**src/rtl/qeciphy_crc_ctrl_pkg.sv**
```systemverilog
// Shared types and constants for the CRC16 frame controller.
package qeciphy_crc_ctrl_pkg;

  typedef enum logic [2:0] {
    IDLE   = 3'd0,
    INIT   = 3'd1,
    FEED   = 3'd2,
    DRAIN  = 3'd3,
    RESULT = 3'd4
  } crc_ctrl_state_t;

  localparam logic [15:0] CRC16_INIT     = 16'hFFFF;
  localparam int          CRC_ENGINE_LAT = 2;

endpackage

```
**src/rtl/qeciphy_rr_arb2.sv**
```systemverilog
// Two-way round-robin arbiter. The pointer remembers the last requester
// served and only moves when the owner signals frame completion.
module qeciphy_rr_arb2 (
  input  logic       clk_i,
  input  logic       rst_n_i,
  input  logic [1:0] req_i,
  input  logic       update_i,
  input  logic       served_i,
  output logic       grant_o
);

  // Last-served pointer; resets to 1 so that req0 wins the first contest.
  logic last_q;

  // Record the requester that just completed a frame.
  always_ff @(posedge clk_i or negedge rst_n_i) begin
    if (!rst_n_i) begin
      last_q <= 1'b1;
    end else if (update_i) begin
      last_q <= served_i;
    end
  end

  // Contested request goes to whoever was not served last.
  always_comb begin
    grant_o = 1'b0;
    if (req_i == 2'b11) begin
      grant_o = ~last_q;
    end else if (req_i[1]) begin
      grant_o = 1'b1;
    end
  end

endmodule

```
**src/rtl/qeciphy_crc16_frame_ctrl.sv**
```systemverilog
// Frame-level owner of a shared 64-bit CRC16 engine: grants one requester
// per frame, reseeds the engine, forwards words, waits out the engine
// pipeline and returns the final CRC on a held result channel.
//
// state  | meaning
// IDLE   | waiting for any requester tvalid
// INIT   | one-cycle engine reseed, counters cleared
// FEED   | accepting words from the granted requester
// DRAIN  | waiting for outstanding engine updates to land
// RESULT | result held until consumer is ready
module qeciphy_crc16_frame_ctrl #(
  parameter int MAX_WORDS = 256,
  parameter int CRC_LAT   = 2
) (
  input  logic        clk_i,
  input  logic        rst_n_i,
  input  logic [63:0] req0_tdata_i,
  input  logic        req0_tvalid_i,
  input  logic        req0_tlast_i,
  output logic        req0_tready_o,
  input  logic [63:0] req1_tdata_i,
  input  logic        req1_tvalid_i,
  input  logic        req1_tlast_i,
  output logic        req1_tready_o,
  output logic        eng_init_o,
  output logic [63:0] eng_tdata_o,
  output logic        eng_tvalid_o,
  input  logic [15:0] eng_crc_i,
  input  logic        eng_crc_valid_i,
  output logic [15:0] res_crc_o,
  output logic        res_id_o,
  output logic        res_err_o,
  output logic        res_valid_o,
  input  logic        res_ready_i
);
  import qeciphy_crc_ctrl_pkg::*;

  localparam int              CW      = $clog2(MAX_WORDS + 1);
  localparam logic [CW-1:0]   MAX_CNT = CW'(MAX_WORDS);

  // The drain logic assumes the fixed engine pipeline depth.
  if (CRC_LAT != CRC_ENGINE_LAT) begin : g_lat_check
    $error("qeciphy_crc16_frame_ctrl: CRC_LAT must equal the engine latency");
  end

  crc_ctrl_state_t state_q, state_d;
  logic            grant_q, grant_d;
  logic [CW-1:0]   cnt_q, cnt_d;
  logic [1:0]      out_q, out_d;
  logic            err_q, err_d;
  logic [15:0]     res_crc_q, res_crc_d;
  logic [63:0]     eng_tdata_q, eng_tdata_d;
  logic            eng_tvalid_q, eng_tvalid_d;

  logic            arb_grant;
  logic            sel_tvalid, sel_tlast;
  logic [63:0]     sel_tdata;
  logic            accept, dec;
  logic [CW-1:0]   cnt_inc;

  assign sel_tvalid = grant_q ? req1_tvalid_i : req0_tvalid_i;
  assign sel_tlast  = grant_q ? req1_tlast_i  : req0_tlast_i;
  assign sel_tdata  = grant_q ? req1_tdata_i  : req0_tdata_i;
  assign accept     = (state_q == FEED) && sel_tvalid;
  // Engine updates with nothing outstanding are stray and ignored.
  assign dec        = eng_crc_valid_i && (out_q != 2'd0);
  assign cnt_inc    = cnt_q + CW'(1);

  qeciphy_rr_arb2 u_arb (
    .clk_i    (clk_i),
    .rst_n_i  (rst_n_i),
    .req_i    ({req1_tvalid_i, req0_tvalid_i}),
    .update_i ((state_q == RESULT) && res_ready_i),
    .served_i (grant_q),
    .grant_o  (arb_grant)
  );

  // Next-state, counters, engine word staging and result capture.
  always_comb begin
    state_d      = state_q;
    grant_d      = grant_q;
    cnt_d        = cnt_q;
    err_d        = err_q;
    res_crc_d    = res_crc_q;
    eng_tvalid_d = accept;
    eng_tdata_d  = accept ? sel_tdata : eng_tdata_q;
    case ({accept, dec})
      2'b10:   out_d = out_q + 2'd1;
      2'b01:   out_d = out_q - 2'd1;
      default: out_d = out_q;
    endcase
    case (state_q)
      IDLE: begin
        if (req0_tvalid_i || req1_tvalid_i) begin
          grant_d = arb_grant;
          state_d = INIT;
        end
      end
      INIT: begin
        cnt_d   = '0;
        out_d   = 2'd0;
        err_d   = 1'b0;
        state_d = FEED;
      end
      FEED: begin
        if (accept) begin
          cnt_d = cnt_inc;
          if (sel_tlast || (cnt_inc == MAX_CNT)) begin
            err_d   = ~sel_tlast;
            state_d = DRAIN;
          end
        end
      end
      DRAIN: begin
        if (dec && (out_q == 2'd1)) begin
          res_crc_d = eng_crc_i;
          state_d   = RESULT;
        end
      end
      RESULT: begin
        if (res_ready_i) begin
          state_d = IDLE;
        end
      end
      default: state_d = IDLE;
    endcase
  end

  // State and datapath registers.
  always_ff @(posedge clk_i or negedge rst_n_i) begin
    if (!rst_n_i) begin
      state_q      <= IDLE;
      grant_q      <= 1'b0;
      cnt_q        <= '0;
      out_q        <= 2'd0;
      err_q        <= 1'b0;
      res_crc_q    <= CRC16_INIT;
      eng_tdata_q  <= '0;
      eng_tvalid_q <= 1'b0;
    end else begin
      state_q      <= state_d;
      grant_q      <= grant_d;
      cnt_q        <= cnt_d;
      out_q        <= out_d;
      err_q        <= err_d;
      res_crc_q    <= res_crc_d;
      eng_tdata_q  <= eng_tdata_d;
      eng_tvalid_q <= eng_tvalid_d;
    end
  end

  assign req0_tready_o = (state_q == FEED) && !grant_q;
  assign req1_tready_o = (state_q == FEED) &&  grant_q;
  assign eng_init_o    = (state_q == INIT);
  assign eng_tdata_o   = eng_tdata_q;
  assign eng_tvalid_o  = eng_tvalid_q;
  assign res_crc_o     = res_crc_q;
  assign res_id_o      = grant_q;
  assign res_err_o     = err_q;
  assign res_valid_o   = (state_q == RESULT);

endmodule

```
**config.mk**
```make
export PLATFORM = ihp-sg13g2
export DESIGN_NAME = qeciphy_crc16_frame_ctrl
export DESIGN_NICKNAME = d
export VERILOG_FILES = /design/src/rtl/qeciphy_crc_ctrl_pkg.sv /design/src/rtl/qeciphy_rr_arb2.sv /design/src/rtl/qeciphy_crc16_frame_ctrl.sv
export SDC_FILE = /design/constraint.sdc
export NUM_CORES = 1
export LEC_CHECK = 0
export BUFFER_PORTS_ARGS = -buffer_cell sg13g2_buf_2
export CORE_UTILIZATION = 44
export CTS_BUF_LIST = sg13g2_buf_8
export DETAILED_ROUTE_END_ITERATION = 6
export PLACE_DENSITY_LB_ADDON = 0.12
export SYNTH_ARGS = -nofsm -noshare
export SYNTH_HDL_FRONTEND = slang
export SYNTH_SLANG_ARGS = --single-unit
```
**constraint.sdc**
```tcl
create_clock -name clk_i -period 1.1 [get_ports clk_i]
set_input_delay 0.055 -clock clk_i [delete_from_list [all_inputs] [get_ports clk_i]]
set_output_delay 0.055 -clock clk_i [all_outputs]
set_load 0.02 [all_outputs]
```
==> impl_results.md, run 1 <==
- Worst supply voltage drop on vdd: 14.8 mV
- Fmax: 914 MHz
- Crit Path Max Fanout: 5
- TritonCTS clock tree: built
- Violations in the final reports: max-fanout violations
- Leading cell type in the layout, fill and taps excluded: sg13g2_buf_2
- Worst slew margin: 90.2%
- Dpl hpwl: 17.6 mm
- Diodes inserted: 0
- Register Area: slightly below 5000 µm²
- Total via count in the routed design: approximately 4.7k
- Die width: 174 µm
- Sequential area share after synthesis: roughly 56%
- Startpoint kind of the worst setup timing path: flip-flop
- Type of the tightest min-delay check: in -> reg
- Drt wl/cell: 24.5 µm
- Top FF cell, synth: sg13g2_dfrbpq_1
- Count of nets left with antenna violations after detail routing: 0
- Number of rows in the core area: 36
- CTS clk-pin slew, worst paths: ~30 ps
- Number of sinks handled by clock tree synthesis: 98
- Total power draw: around 15 mW
- Wire length of the first global-routing pass: between 30 and 40 mm
- Placeable core region: 18900 µm²
- Dominant combinational cell family by area after synthesis: simple AND/OR/NAND/NOR gates
- Setup Viol. Count Final: 0
- Via density per instance: 5.30
- Vias in the first global route: approximately 4.9k
- Worst Setup End Kind: flip-flop
- Xor and xnor area share after synthesis: less than 1%
- Number of flip-flops and latches in the synthesized netlist: 98
- TritonCTS Buffers: 17
- Level count of the clock H-tree: 4
- Nets in the synthesized netlist: 681
- Routed wire length: 21.7 mm
- Warnings from Yosys: 1
- First-pass DRT Iterations: 4
- GRT Util Overall: a little under a tenth
- Final net count: 1024
- Starting utilization of the core area: 45.2%
- Post-synthesis cell area: 8530 µm²
- Number of antenna violations at the first check in global routing: 0
- Setup Total Neg Slack: 0 ps
- Global route total overflow: 0
- Number of design-rule violations left by the first detailed-router iteration: 190
- Unrepaired setup endpoints after global routing: yes
- Fraction of final layout cells with drive strength greater than 1: 35.4%
- Area occupied by multi-input gates: 3290 µm²
- Number of unique standard cell types used by synthesis: 32
- Tap Count: 0
- Max-fanout violation count: 1
- Clock network latency to the later pin of the worst-skew pair: 230 ps
- I/O Buffers: between 200 and 250
- Worst Setup Path Type: reg -> reg
- Final cell count without fillers: 884
- Number of fillers in the final layout: 972
- Instance count of the mapped netlist: ~530
- Post-placement cell count: 824
- Period utilization: between 90 and 100%
- Total leakage power: approximately 500 nW
- Status: complete, but fails checks
- Worst-Margin Slew: 247 ps
- Total Die Area: 30400 µm²
- Area growth from synthesis to final layout: 44.1%
- Fin crit period: between 1000 and 1500 ps
- Depth of the worst register-to-register path: 6
- Fraction of synthesized area in multiplexers: 0.213%
- Required time worst endpoint: 1220 ps
- Arrival time of data at the critical path endpoint: 1210 ps
- PwrDens: 1250 nW/µm²
- Number of remaining DRC errors: 0
- Synthesized-area fraction occupied by ao, oa, aoi and oai cells: roughly 18%
- R2r setup slk: 6 ps
- Routability congestion estimate: between 0.6 and 0.7
- Cell at the root of the clock tree: sg13g2_buf_8
- IO Pins: approximately 240
- Most frequent cells in the layout: sg13g2_buf_2, sg13g2_dfrbpq_1, sg13g2_a21oi_1, sg13g2_o21ai_1, sg13g2_nand2_1
- Simple-gate portion of the synthesized area: 19.6%
- Worst setup skew after layout: just over 4 ps
- Max Buffers Root-to-Sink: 2
- Number of max-cap violations: 0
- Final-report hold violation count: 0
- Average footprint of a synthesized cell: 16.1 µm²
- Max-slew violations: 0
- Largest net degree at the start of global routing: 17
- Chip Height: 174 µm
- Cell depth of the worst hold path: 3
-- timing repair --
item / 4_1_cts / 5_1_grt
gates resized for setup: 25 / 35
pin swaps: 1 / 39
setup buffers: 4 / 9
setup endpoints to repair: 23 / 88
hold buffers: 16 / 0
endpoints found under the hold margin: 16 / 0
-- area by class of cell --
class | instances | area share, %
timing repair buffer | 360 | 29.1
clock buffer | 17 | 3.26
multi-input combinational | 371 | 26.8
inverter | 24 | 1.12
sequential | 98 | 39.1
clock inverter | 14 | 0.620
-- registers in the layout, indices dropped and copies added, names as in the netlist --
signal	flops
res_id_o	1
eng_tvalid_o	1
out_q	2
eng_tdata_o	64
res_crc_o	16
u_arb.last_q	1
state_q	3
res_err_o	1
cnt_q	9
-- power by group --
| group | switching [mW] | internal, mW | total, mW |
|---|---|---|---|
| Clock | 0.904 | 1.16 | 2.07 |
| Sequential | 0.470 | 6.92 | 7.39 |
| Combinational | 3.41 | 2.55 | 5.96 |
-- critical path, stage by stage (launching register included) --
cell and delay (ps):
sg13g2_dfrbpq_2 210, sg13g2_nor2b_2 140, sg13g2_buf_1 100, sg13g2_nand4_1 150, sg13g2_or2_1 160, sg13g2_and2_1 100, sg13g2_a21o_1 120
-- synth_stat cells, types with 2 or more instances --
master | n | area share (%)
sg13g2_nand3b_1 | 2 | 0.30
sg13g2_nand4_1 | 5 | 0.64
sg13g2_nor2b_1 | 65 | 6.9
sg13g2_nand2_1 | 75 | 6.4
sg13g2_nand2b_1 | 2 | 0.21
sg13g2_nor2_2 | 2 | 0.26
sg13g2_buf_1 | 19 | 1.6
sg13g2_buf_2 | 13 | 1.4
sg13g2_buf_8 | 2 | 0.55
sg13g2_nand3_1 | 6 | 0.64
sg13g2_nor2_1 | 28 | 2.4
sg13g2_o21ai_1 | 75 | 8.0
sg13g2_xor2_1 | 2 | 0.34
sg13g2_inv_1 | 23 | 1.5
sg13g2_and2_1 | 4 | 0.43
sg13g2_a21oi_1 | 89 | 9.5
sg13g2_buf_4 | 2 | 0.34
sg13g2_nor3_1 | 3 | 0.32
sg13g2_dfrbpq_1 | 98 | 56
sg13g2_or2_1 | 2 | 0.21
-- layer usage --
metal   GRT usage (%)  wire [µm]  up-vias
Metal1              -          -     2545
Metal2           23.6      11500     2089
Metal3           15.4       9900       48
Metal4              0        291        2
Metal5              0          5        -
-- cells by family (layout without fill, tap and decap cells) --
logic type                count (synthesis)  count (layout)
and+or+nand+nor                         200             200
AOI/OAI and AO/OA                       167             167
DFF                                      98              98
buffers and inverters                    60             415
xor gates and xnor gates                  3               3
muxes                                     1               1
-- stage by stage --
stage	util, %	worst slack (ps)	hold slack, ps	cell area (µm²)
5_1_grt	65.1	-58.8	23.5	12300
2_1_floorplan	-	37.3	127	8530
3_5_place_dp	59.0	-121	192	11100
4_1_cts	63.8	-4.31	26.1	12000
6_report	65.1	5.51	40.6	12300
3_3_place_gp	59.0	40.9	190	11100
-- worst paths after layout --
path,from,endpoint
min,res_ready_i,state_q[2]
min in group asynchronous,rst_n_i,eng_tdata_o[13]
max,state_q[1],state_q[0]
min reg2reg,eng_tdata_o[62],eng_tdata_o[62]
max in group asynchronous,rst_n_i,res_crc_o[3]
max reg2reg,state_q[1],state_q[0]
Note: power is estimated with default switching activity, not from simulation.
==> run 2: changes to the inputs <==
--- a/config.mk
+++ b/config.mk
@@ -11,2 +11,3 @@
 export DETAILED_ROUTE_END_ITERATION = 6
+export GPL_ROUTABILITY_DRIVEN = 0
 export PLACE_DENSITY_LB_ADDON = 0.12
==> constraint.sdc (replaced) <==
create_clock -name clk_i -period 1.3 [get_ports clk_i]
set_input_delay 0.065 -clock clk_i [delete_from_list [all_inputs] [get_ports clk_i]]
set_output_delay 0.065 -clock clk_i [all_outputs]
set_load 0.05 [all_outputs]
==> run 2 against run 1 <==
Against the previous run: the flow still finishes with violations (max-fanout violations); cell area fell by 4.1%; via count decreased by 2.2%; maximum frequency is 7.2% lower; sequential cell count unchanged; die area unchanged; count of clock-buffer cells in the layout stayed put; clock power down 16%; combinational power fell by 3.7%.
==> impl_results.md, run 2 (synthesized netlist as in run 1, its figures left out) <==
- Status: complete, but fails checks (unchanged)
- Violations in the final reports: max-fanout violations (unchanged)
- Number of antenna violations at the first check in global routing: 0 (unchanged)
- Final Hold Slack: 52.1 ps (was 40.6 ps)
- Hold Startpoint: req1_tdata_i[1] (was res_ready_i)
- Global route total overflow: 0 (unchanged)
- Number of design-rule violations left by the first detailed-router iteration: 172 (was 190)
- Number of max-cap violations: 0 (unchanged)
- IO Pins: 239 (unchanged)
- Total leakage power: 526 nW (was 503 nW)
- Switching pwr: 5.11 mW (was 4.78 mW)
- Number of fillers in the final layout: 980 (was 972)
- Fraction of power consumed by the clock network: 12.6% (was 13.4%)
- Via density per instance: 5.36 (was 5.30)
- Sequential group share of total power: 45.7% (was 47.9%)
- Area growth from synthesis to final layout: 38.2% (was 44.1%)
- Max-fanout violation count: 1 (unchanged)
- Fraction of final layout cells with drive strength greater than 1: 33.2% (was 35.4%)
- Dpl hpwl: 17.6 mm (about the same)
- Routed Metal2 length: 10.9 mm (was 11.5 mm)
- Number of remaining DRC errors: 0 (unchanged)
- Placeable core region: 18900 µm² (unchanged)
- Combinational group share of total power: 41.7% (was 38.6%)
- TritonCTS clock tree: built (unchanged)
- Fin crit period: 1180 ps (was 1090 ps)
- Leading cell type in the layout, fill and taps excluded: sg13g2_buf_2 (unchanged)
- Number of sinks handled by clock tree synthesis: 98 (unchanged)
- Die width: 174 µm (unchanged)
- Worst Setup End Kind: flip-flop (unchanged)
- Arrival time of data at the critical path endpoint: 1280 ps (was 1210 ps)
- Wire length of the first global-routing pass: 32.2 mm (was 32.8 mm)
- Startpoint kind of the worst setup timing path: flip-flop (unchanged)
- Period utilization: 90.8% (was 99.5%)
- Diodes inserted: 0 (unchanged)
- Worst supply voltage drop on vdd: 16.9 mV (was 14.8 mV)
- Internal power component: 8.64 mW (was 10.6 mW)
- PwrDens: 1170 nW/µm² (was 1250 nW/µm²)
- GRT Util Overall: 9.33% (was 9.52%)
- CTS clk-pin slew, worst paths: 30 ps (about the same)
- Unrepaired setup endpoints after global routing: no (was yes)
- Worst-Margin Slew: 283 ps (was 247 ps)
- TritonCTS Buffers: 17 (unchanged)
- I/O Buffers: 238 (unchanged)
- Chip Height: 174 µm (unchanged)
- Clock network latency to the later pin of the worst-skew pair: 230 ps (about the same)
- Count of nets left with antenna violations after detail routing: 0 (unchanged)
- Setup Total Neg Slack: 0 ps (unchanged)
- Area after detailed placement: 11000 µm² (was 11100 µm²)
- Tap Count: 0 (unchanged)
- Cell depth of the worst hold path: 3 (unchanged)
- Largest net degree at the start of global routing: 17 (unchanged)
- Fmax: 847 MHz (was 914 MHz)
- Metal3 routed WL: 9.73 mm (was 9.90 mm)
- Total via count in the routed design: 4580 (was 4684)
- Largest register FFs: 64 (unchanged)
- Max-slew violations: 0 (unchanged)
- Max Buffers Root-to-Sink: 2 (unchanged)
- First-pass DRT Iterations: 4 (unchanged)
- Type of the tightest min-delay check: in -> reg (unchanged)
- Crit Path Max Fanout: 8 (was 5)
- Routed wire length: 21.1 mm (was 21.7 mm)
- Cell at the root of the clock tree: sg13g2_buf_8 (unchanged)
- Metal4 wire length: 436 µm (was 291 µm)
- Worst slew margin: 88.7% (was 90.2%)
- Level count of the clock H-tree: 4 (unchanged)
- Worst Setup Path Type: reg -> reg (unchanged)
- Depth of the worst register-to-register path: 6 (unchanged)
- Setup Viol. Count Final: 0 (unchanged)
- Total Die Area: 30400 µm² (unchanged)
- Vias in the first global route: 4781 (was 4878)
- Starting utilization of the core area: 45.2% (unchanged)
- RR Endpoint: res_crc_o[5] (was state_q[0])
- Most frequent cells in the layout: sg13g2_buf_2, sg13g2_dfrbpq_1, sg13g2_a21oi_1, sg13g2_nand2_1, sg13g2_o21ai_1 (was sg13g2_buf_2, sg13g2_dfrbpq_1, sg13g2_a21oi_1, sg13g2_o21ai_1, sg13g2_nand2_1)
- Final net count: 995 (was 1024)
- Final-report hold violation count: 0 (unchanged)
- Layout Cell Area excl Fill: 11800 µm² (was 12300 µm²)
- R2r setup slk: 120 ps (was 6 ps)
- Required time worst endpoint: 1400 ps (was 1220 ps)
- Hold Path Sink: eng_tdata_o[1] (was state_q[2])
- Number of rows in the core area: 36 (unchanged)
- Net switching share of the total power: 37.1% (was 31.0%)
- RR Startpoint: state_q[1] (unchanged)
- Drt wl/cell: 24.6 µm (was 24.5 µm)
- Worst setup skew after layout: 3.07 ps (was 4.09 ps)
==> run 2: changes by cell type in the layout (fill, tap and decap cells not counted), moves of 4 or more <==
| cell | before | now |
|---|---|---|
| sg13g2_buf_8 | 31 | 19 |
| sg13g2_buf_1 | 65 | 54 |
| sg13g2_buf_2 | 255 | 247 |
| sg13g2_buf_4 | 8 | 12 |
==> run 2: how the worst max path moves through the flow <==
stage | startpoint | end | slack [ps] | cells past startpoint
final | state_q[1] | res_crc_o[5] | 120 | 6
after global routing | state_q[1] | res_crc_o[14] | 4 | 6
after CTS | res_id_o | res_id_o | 60 | 4
after detailed placement | res_id_o | eng_tdata_o[26] | 120 | 7
after global placement | res_id_o | eng_tdata_o[26] | 170 | 7
after floorplan | res_id_o | eng_tdata_o[19] | 80 | 8
==> run 2: layer usage <==
| metal | global-route usage [%] | vias to the layer above | share of wire [%] |
|---|---|---|---|
| Metal4 | 0 | 0 | 2.1 |
| Metal3 | 15.2 | 72 | 46 |
| Metal5 | 0 | - | 0 |
| Metal1 | - | 2480 | - |
| Metal2 | 23.0 | 2028 | 52 |
==> run 2: stage by stage <==
stage	worst slack [ps]	cells	power, mW	utilization (%)
final	120	855	13.8	62.5
after global routing	3.68	855	14.5	62.5
after CTS	58.2	854	13.8	62.3
after detailed placement	120	807	12.0	58.4
after global placement	168	807	11.9	58.4
after floorplan	75.4	529	10.1	-
==> run 2: power by group through the flow <==
stage / clock network, mW / registers, mW / logic [mW]
after CTS: 1.77 / 6.30 / 5.75
after floorplan: 0 / 7.66 / 2.45
after detailed placement: 0 / 6.33 / 5.72
final: 1.73 / 6.29 / 5.74
after global routing: 1.88 / 6.40 / 6.23
after global placement: 0 / 6.30 / 5.63
==> run 2: layout make-up <==
class / instances / area, µm² / area share, %
clock buffer: 17 / 401 / 3.40
clock inverter: 14 / 76.2 / 0.646
inverter: 24 / 136 / 1.15
multi-input combinational: 371 / 3260 / 27.7
sequential: 98 / 4800 / 40.7
timing repair buffer: 331 / 3120 / 26.4
==> run 2: repair_timing <==
item | 4_1_cts | 5_1_grt
endpoints found under the setup margin | 0 | 5
setup buffers | 0 | 1
resized for setup | 0 | 5
hold buffers | 16 | 0
hold endpoints to repair | 16 | 0
==> run 2: critical path, stage by stage (launching register included) <==
cell             delay, ps
sg13g2_dfrbpq_1        230
sg13g2_nor2b_2         190
sg13g2_nand2_1         130
sg13g2_nor2_2          180
sg13g2_buf_1           190
sg13g2_nor2_1           60
sg13g2_a21oi_1          80
==> run 3: changes to the inputs <==
--- a/config.mk
+++ b/config.mk
@@ -13,2 +13,3 @@
 export PLACE_DENSITY_LB_ADDON = 0.12
+export SKIP_CTS_REPAIR_TIMING = 1
 export SYNTH_ARGS = -nofsm -noshare
--- a/constraint.sdc
+++ b/constraint.sdc
@@ -3,2 +3,2 @@
 set_output_delay 0.065 -clock clk_i [all_outputs]
-set_load 0.05 [all_outputs]
+set_load 0.01 [all_outputs]
==> run 3 against run 2 <==
Against the previous run: the flow still finishes with violations (max-fanout violations); hold slack barely moved; critical path depth did not move; die area unchanged; worst setup slack got worse by 12 ps; sequential power is essentially flat; wire length down 0.16%; largest power group unchanged; count of clock-buffer cells in the layout is the same; global-route usage is 0.20 points lower; core utilization decreased by 0.058 points; register-to-register slack about the same; critical path type unchanged; cell count unchanged; clock skew about the same.
==> impl_results.md, run 3 (synthesized netlist as in run 1, its figures left out) <==
- Area growth from synthesis to final layout: 38.1% (was 38.2%)
- Violations in the final reports: max-fanout violations (unchanged)
- Switching pwr: 3.45 mW (was 5.11 mW)
- Tap Count: 0 (unchanged)
- Net switching share of the total power: 28.7% (was 37.1%)
- GRT Util Overall: 9.12% (was 9.33%)
- Worst Setup Path Type: reg -> reg (unchanged)
- Largest net degree at the start of global routing: 17 (unchanged)
- Number of max-cap violations: 0 (unchanged)
- Arrival time of data at the critical path endpoint: 1290 ps (was 1280 ps)
- Max-fanout violation count: 1 (unchanged)
- Total via count in the routed design: 4584 (was 4580)
- Area occupied by multi-input gates: 3260 µm² (unchanged)
- Metal2 Track Usage GR: 22.1% (was 23.0%)
- Max Buffers Root-to-Sink: 2 (unchanged)
- Final net count: 995 (unchanged)
- PwrDens: 1020 nW/µm² (was 1170 nW/µm²)
- Type of the tightest min-delay check: in -> reg (unchanged)
- Chip Height: 174 µm (unchanged)
- CTS clk-pin slew, worst paths: 30 ps (about the same)
- Combinational group share of total power: 33.5% (was 41.7%)
- Vias in the first global route: 4699 (was 4781)
- Routed wire length: 21.0 mm (was 21.1 mm)
- CP cell instances: nor2b_2 -> nand2_1 -> nor2_2 -> buf_1 -> nor2_1 -> a21oi_1 (unchanged)
- Status: complete, but fails checks (unchanged)
- Number of rows in the core area: 36 (unchanged)
- Number of fillers in the final layout: 981 (was 980)
- R2r setup slk: 110 ps (was 120 ps)
- Worst Setup End Kind: flip-flop (unchanged)
- Worst-Margin Slew: 282 ps (was 283 ps)
- Total leakage power: 526 nW (about the same)
- Internal power component: 8.59 mW (was 8.64 mW)
- Setup Viol. Count Final: 0 (unchanged)
- Largest register FFs: 64 (unchanged)
- Global route total overflow: 0 (unchanged)
- Dpl hpwl: 17.6 mm (unchanged)
- Period utilization: 91.7% (was 90.8%)
- Setup Total Neg Slack: 0 ps (unchanged)
- Fin crit period: 1190 ps (was 1180 ps)
- Leading cell type in the layout, fill and taps excluded: sg13g2_buf_2 (unchanged)
- Cell class contributing the biggest share of worst-path delay: simple AND/OR/NAND/NOR gates (unchanged)
- Cell with the largest stage delay on the worst path: sg13g2_dfrbpq_1 (unchanged)
- Hold Path Sink: eng_tdata_o[1] (unchanged)
- Sequential group share of total power: 52.2% (was 45.7%)
- Global-route track usage on Metal3: 15.1% (was 15.2%)
- Diodes inserted: 0 (unchanged)
- Worst setup skew after layout: 3.08 ps (was 3.07 ps)
- Fraction of final layout cells with drive strength greater than 1: 32.9% (was 33.2%)
- Level count of the clock H-tree: 4 (unchanged)
- Register Area: 4800 µm² (unchanged)
- RR Endpoint: res_crc_o[5] (unchanged)
- TritonCTS Buffers: 17 (unchanged)
- IO Pins: 239 (unchanged)
- Clock network latency to the later pin of the worst-skew pair: 230 ps (about the same)
- Die width: 174 µm (unchanged)
- Starting utilization of the core area: 45.2% (unchanged)
- Final Hold Slack: 52.1 ps (about the same)
- Via density per instance: 5.36 (about the same)
- Cell at the root of the clock tree: sg13g2_buf_8 (unchanged)
- Final-report hold violation count: 0 (unchanged)
- Most used routing layer in global routing: Metal2 (unchanged)
- Wire length of the first global-routing pass: 31.5 mm (was 32.2 mm)
- Worst supply voltage drop on vdd: 14.2 mV (was 16.9 mV)
- Biggest cell delay along the critical path: 230 ps (about the same)
- Cell depth of the worst hold path: 3 (unchanged)
- Placeable core region: 18900 µm² (unchanged)
- Total Die Area: 30400 µm² (unchanged)
- Launch point of the worst path: state_q[1] (unchanged)
- Max-slew violations: 0 (unchanged)
- Number of design-rule violations left by the first detailed-router iteration: 161 (was 172)
- Unrepaired setup endpoints after global routing: no (unchanged)
- Most frequent cells in the layout: sg13g2_buf_2, sg13g2_dfrbpq_1, sg13g2_a21oi_1, sg13g2_nand2_1, sg13g2_o21ai_1 (unchanged)
- Total buffers and inverters traversed by the critical path: 1 (unchanged)
- Worst slew margin: 88.7% (about the same)
- Fraction of power consumed by the clock network: 14.3% (was 12.6%)
- Count of nets left with antenna violations after detail routing: 0 (unchanged)
- Startpoint kind of the worst setup timing path: flip-flop (unchanged)
- I/O Buffers: 238 (unchanged)
- Number of sinks handled by clock tree synthesis: 98 (unchanged)
- Hold Startpoint: req1_tdata_i[1] (unchanged)
- Required time worst endpoint: 1400 ps (about the same)
- TritonCTS clock tree: built (unchanged)
- Depth of the worst register-to-register path: 6 (unchanged)
- RR Startpoint: state_q[1] (unchanged)
- Total power draw: 12.0 mW (was 13.8 mW)
- Fmax: 839 MHz (was 847 MHz)
- Crit Path Max Fanout: 8 (unchanged)
- GR Metal4 Demand/Resource: 0% (unchanged)
- First-pass DRT Iterations: 4 (unchanged)
- Number of antenna violations at the first check in global routing: 0 (unchanged)
- Number of remaining DRC errors: 0 (unchanged)
- Drt wl/cell: 24.6 µm (about the same)
==> run 3: cell count changes in the layout (fill, tap and decap cells not counted) <==
cell,delta
sg13g2_buf_4,-1
sg13g2_buf_1,+3
sg13g2_buf_2,-2
==> run 3: through the flow <==
stage | utilization, % | instance area [µm²] | setup WS, ps | cells
global placement | 58.4 | 11000 | 168 | 807
CTS | 60.9 | 11500 | 108 | 838
floorplan | - | 8530 | 241 | 529
finish | 62.4 | 11800 | 108 | 855
global route | 62.4 | 11800 | 0.305 | 855
detailed placement | 58.4 | 11000 | 120 | 807
==> run 3: area by class of cell <==
class / instances / area share [%]
timing repair buffer: 331 / 26.4
clock inverter: 14 / 0.647
multi-input combinational: 371 / 27.7
clock buffer: 17 / 3.40
sequential: 98 / 40.8
inverter: 24 / 1.16
==> run 3: routing by layer <==
layer	routed length, µm	share of wire [%]	vias to the layer above
Metal5	0	0	-
Metal4	431	2.0	0
Metal3	9750	46	69
Metal2	10800	52	2034
Metal1	-	-	2481
==> run 3: worst register-to-register path, delay by kind of cell (launching register included) <==
kind	cells	stage delay (ps)
and+or+nand+nor	4	560
DFF	1	230
buffers and inverters	1	190
AOI/OAI and AO/OA	1	80
==> run 3: worst max path at each step <==
stage	to	cells after the start
5_1_grt	eng_tdata_o[47]	6
3_3_place_gp	eng_tdata_o[26]	7
2_1_floorplan	cnt_q[7]	9
4_1_cts	eng_tdata_o[26]	7
6_report	res_crc_o[5]	6
3_5_place_dp	eng_tdata_o[26]	7
==> run 3: power groups by stage <==
stage	sequential [mW]	combinational, mW	clock (mW)
finish	6.29	4.03	1.73
global route	6.40	4.52	1.88
CTS	6.30	4.02	1.77
detailed placement	6.33	4.02	0
global placement	6.30	3.93	0
floorplan	6.41	2.03	0
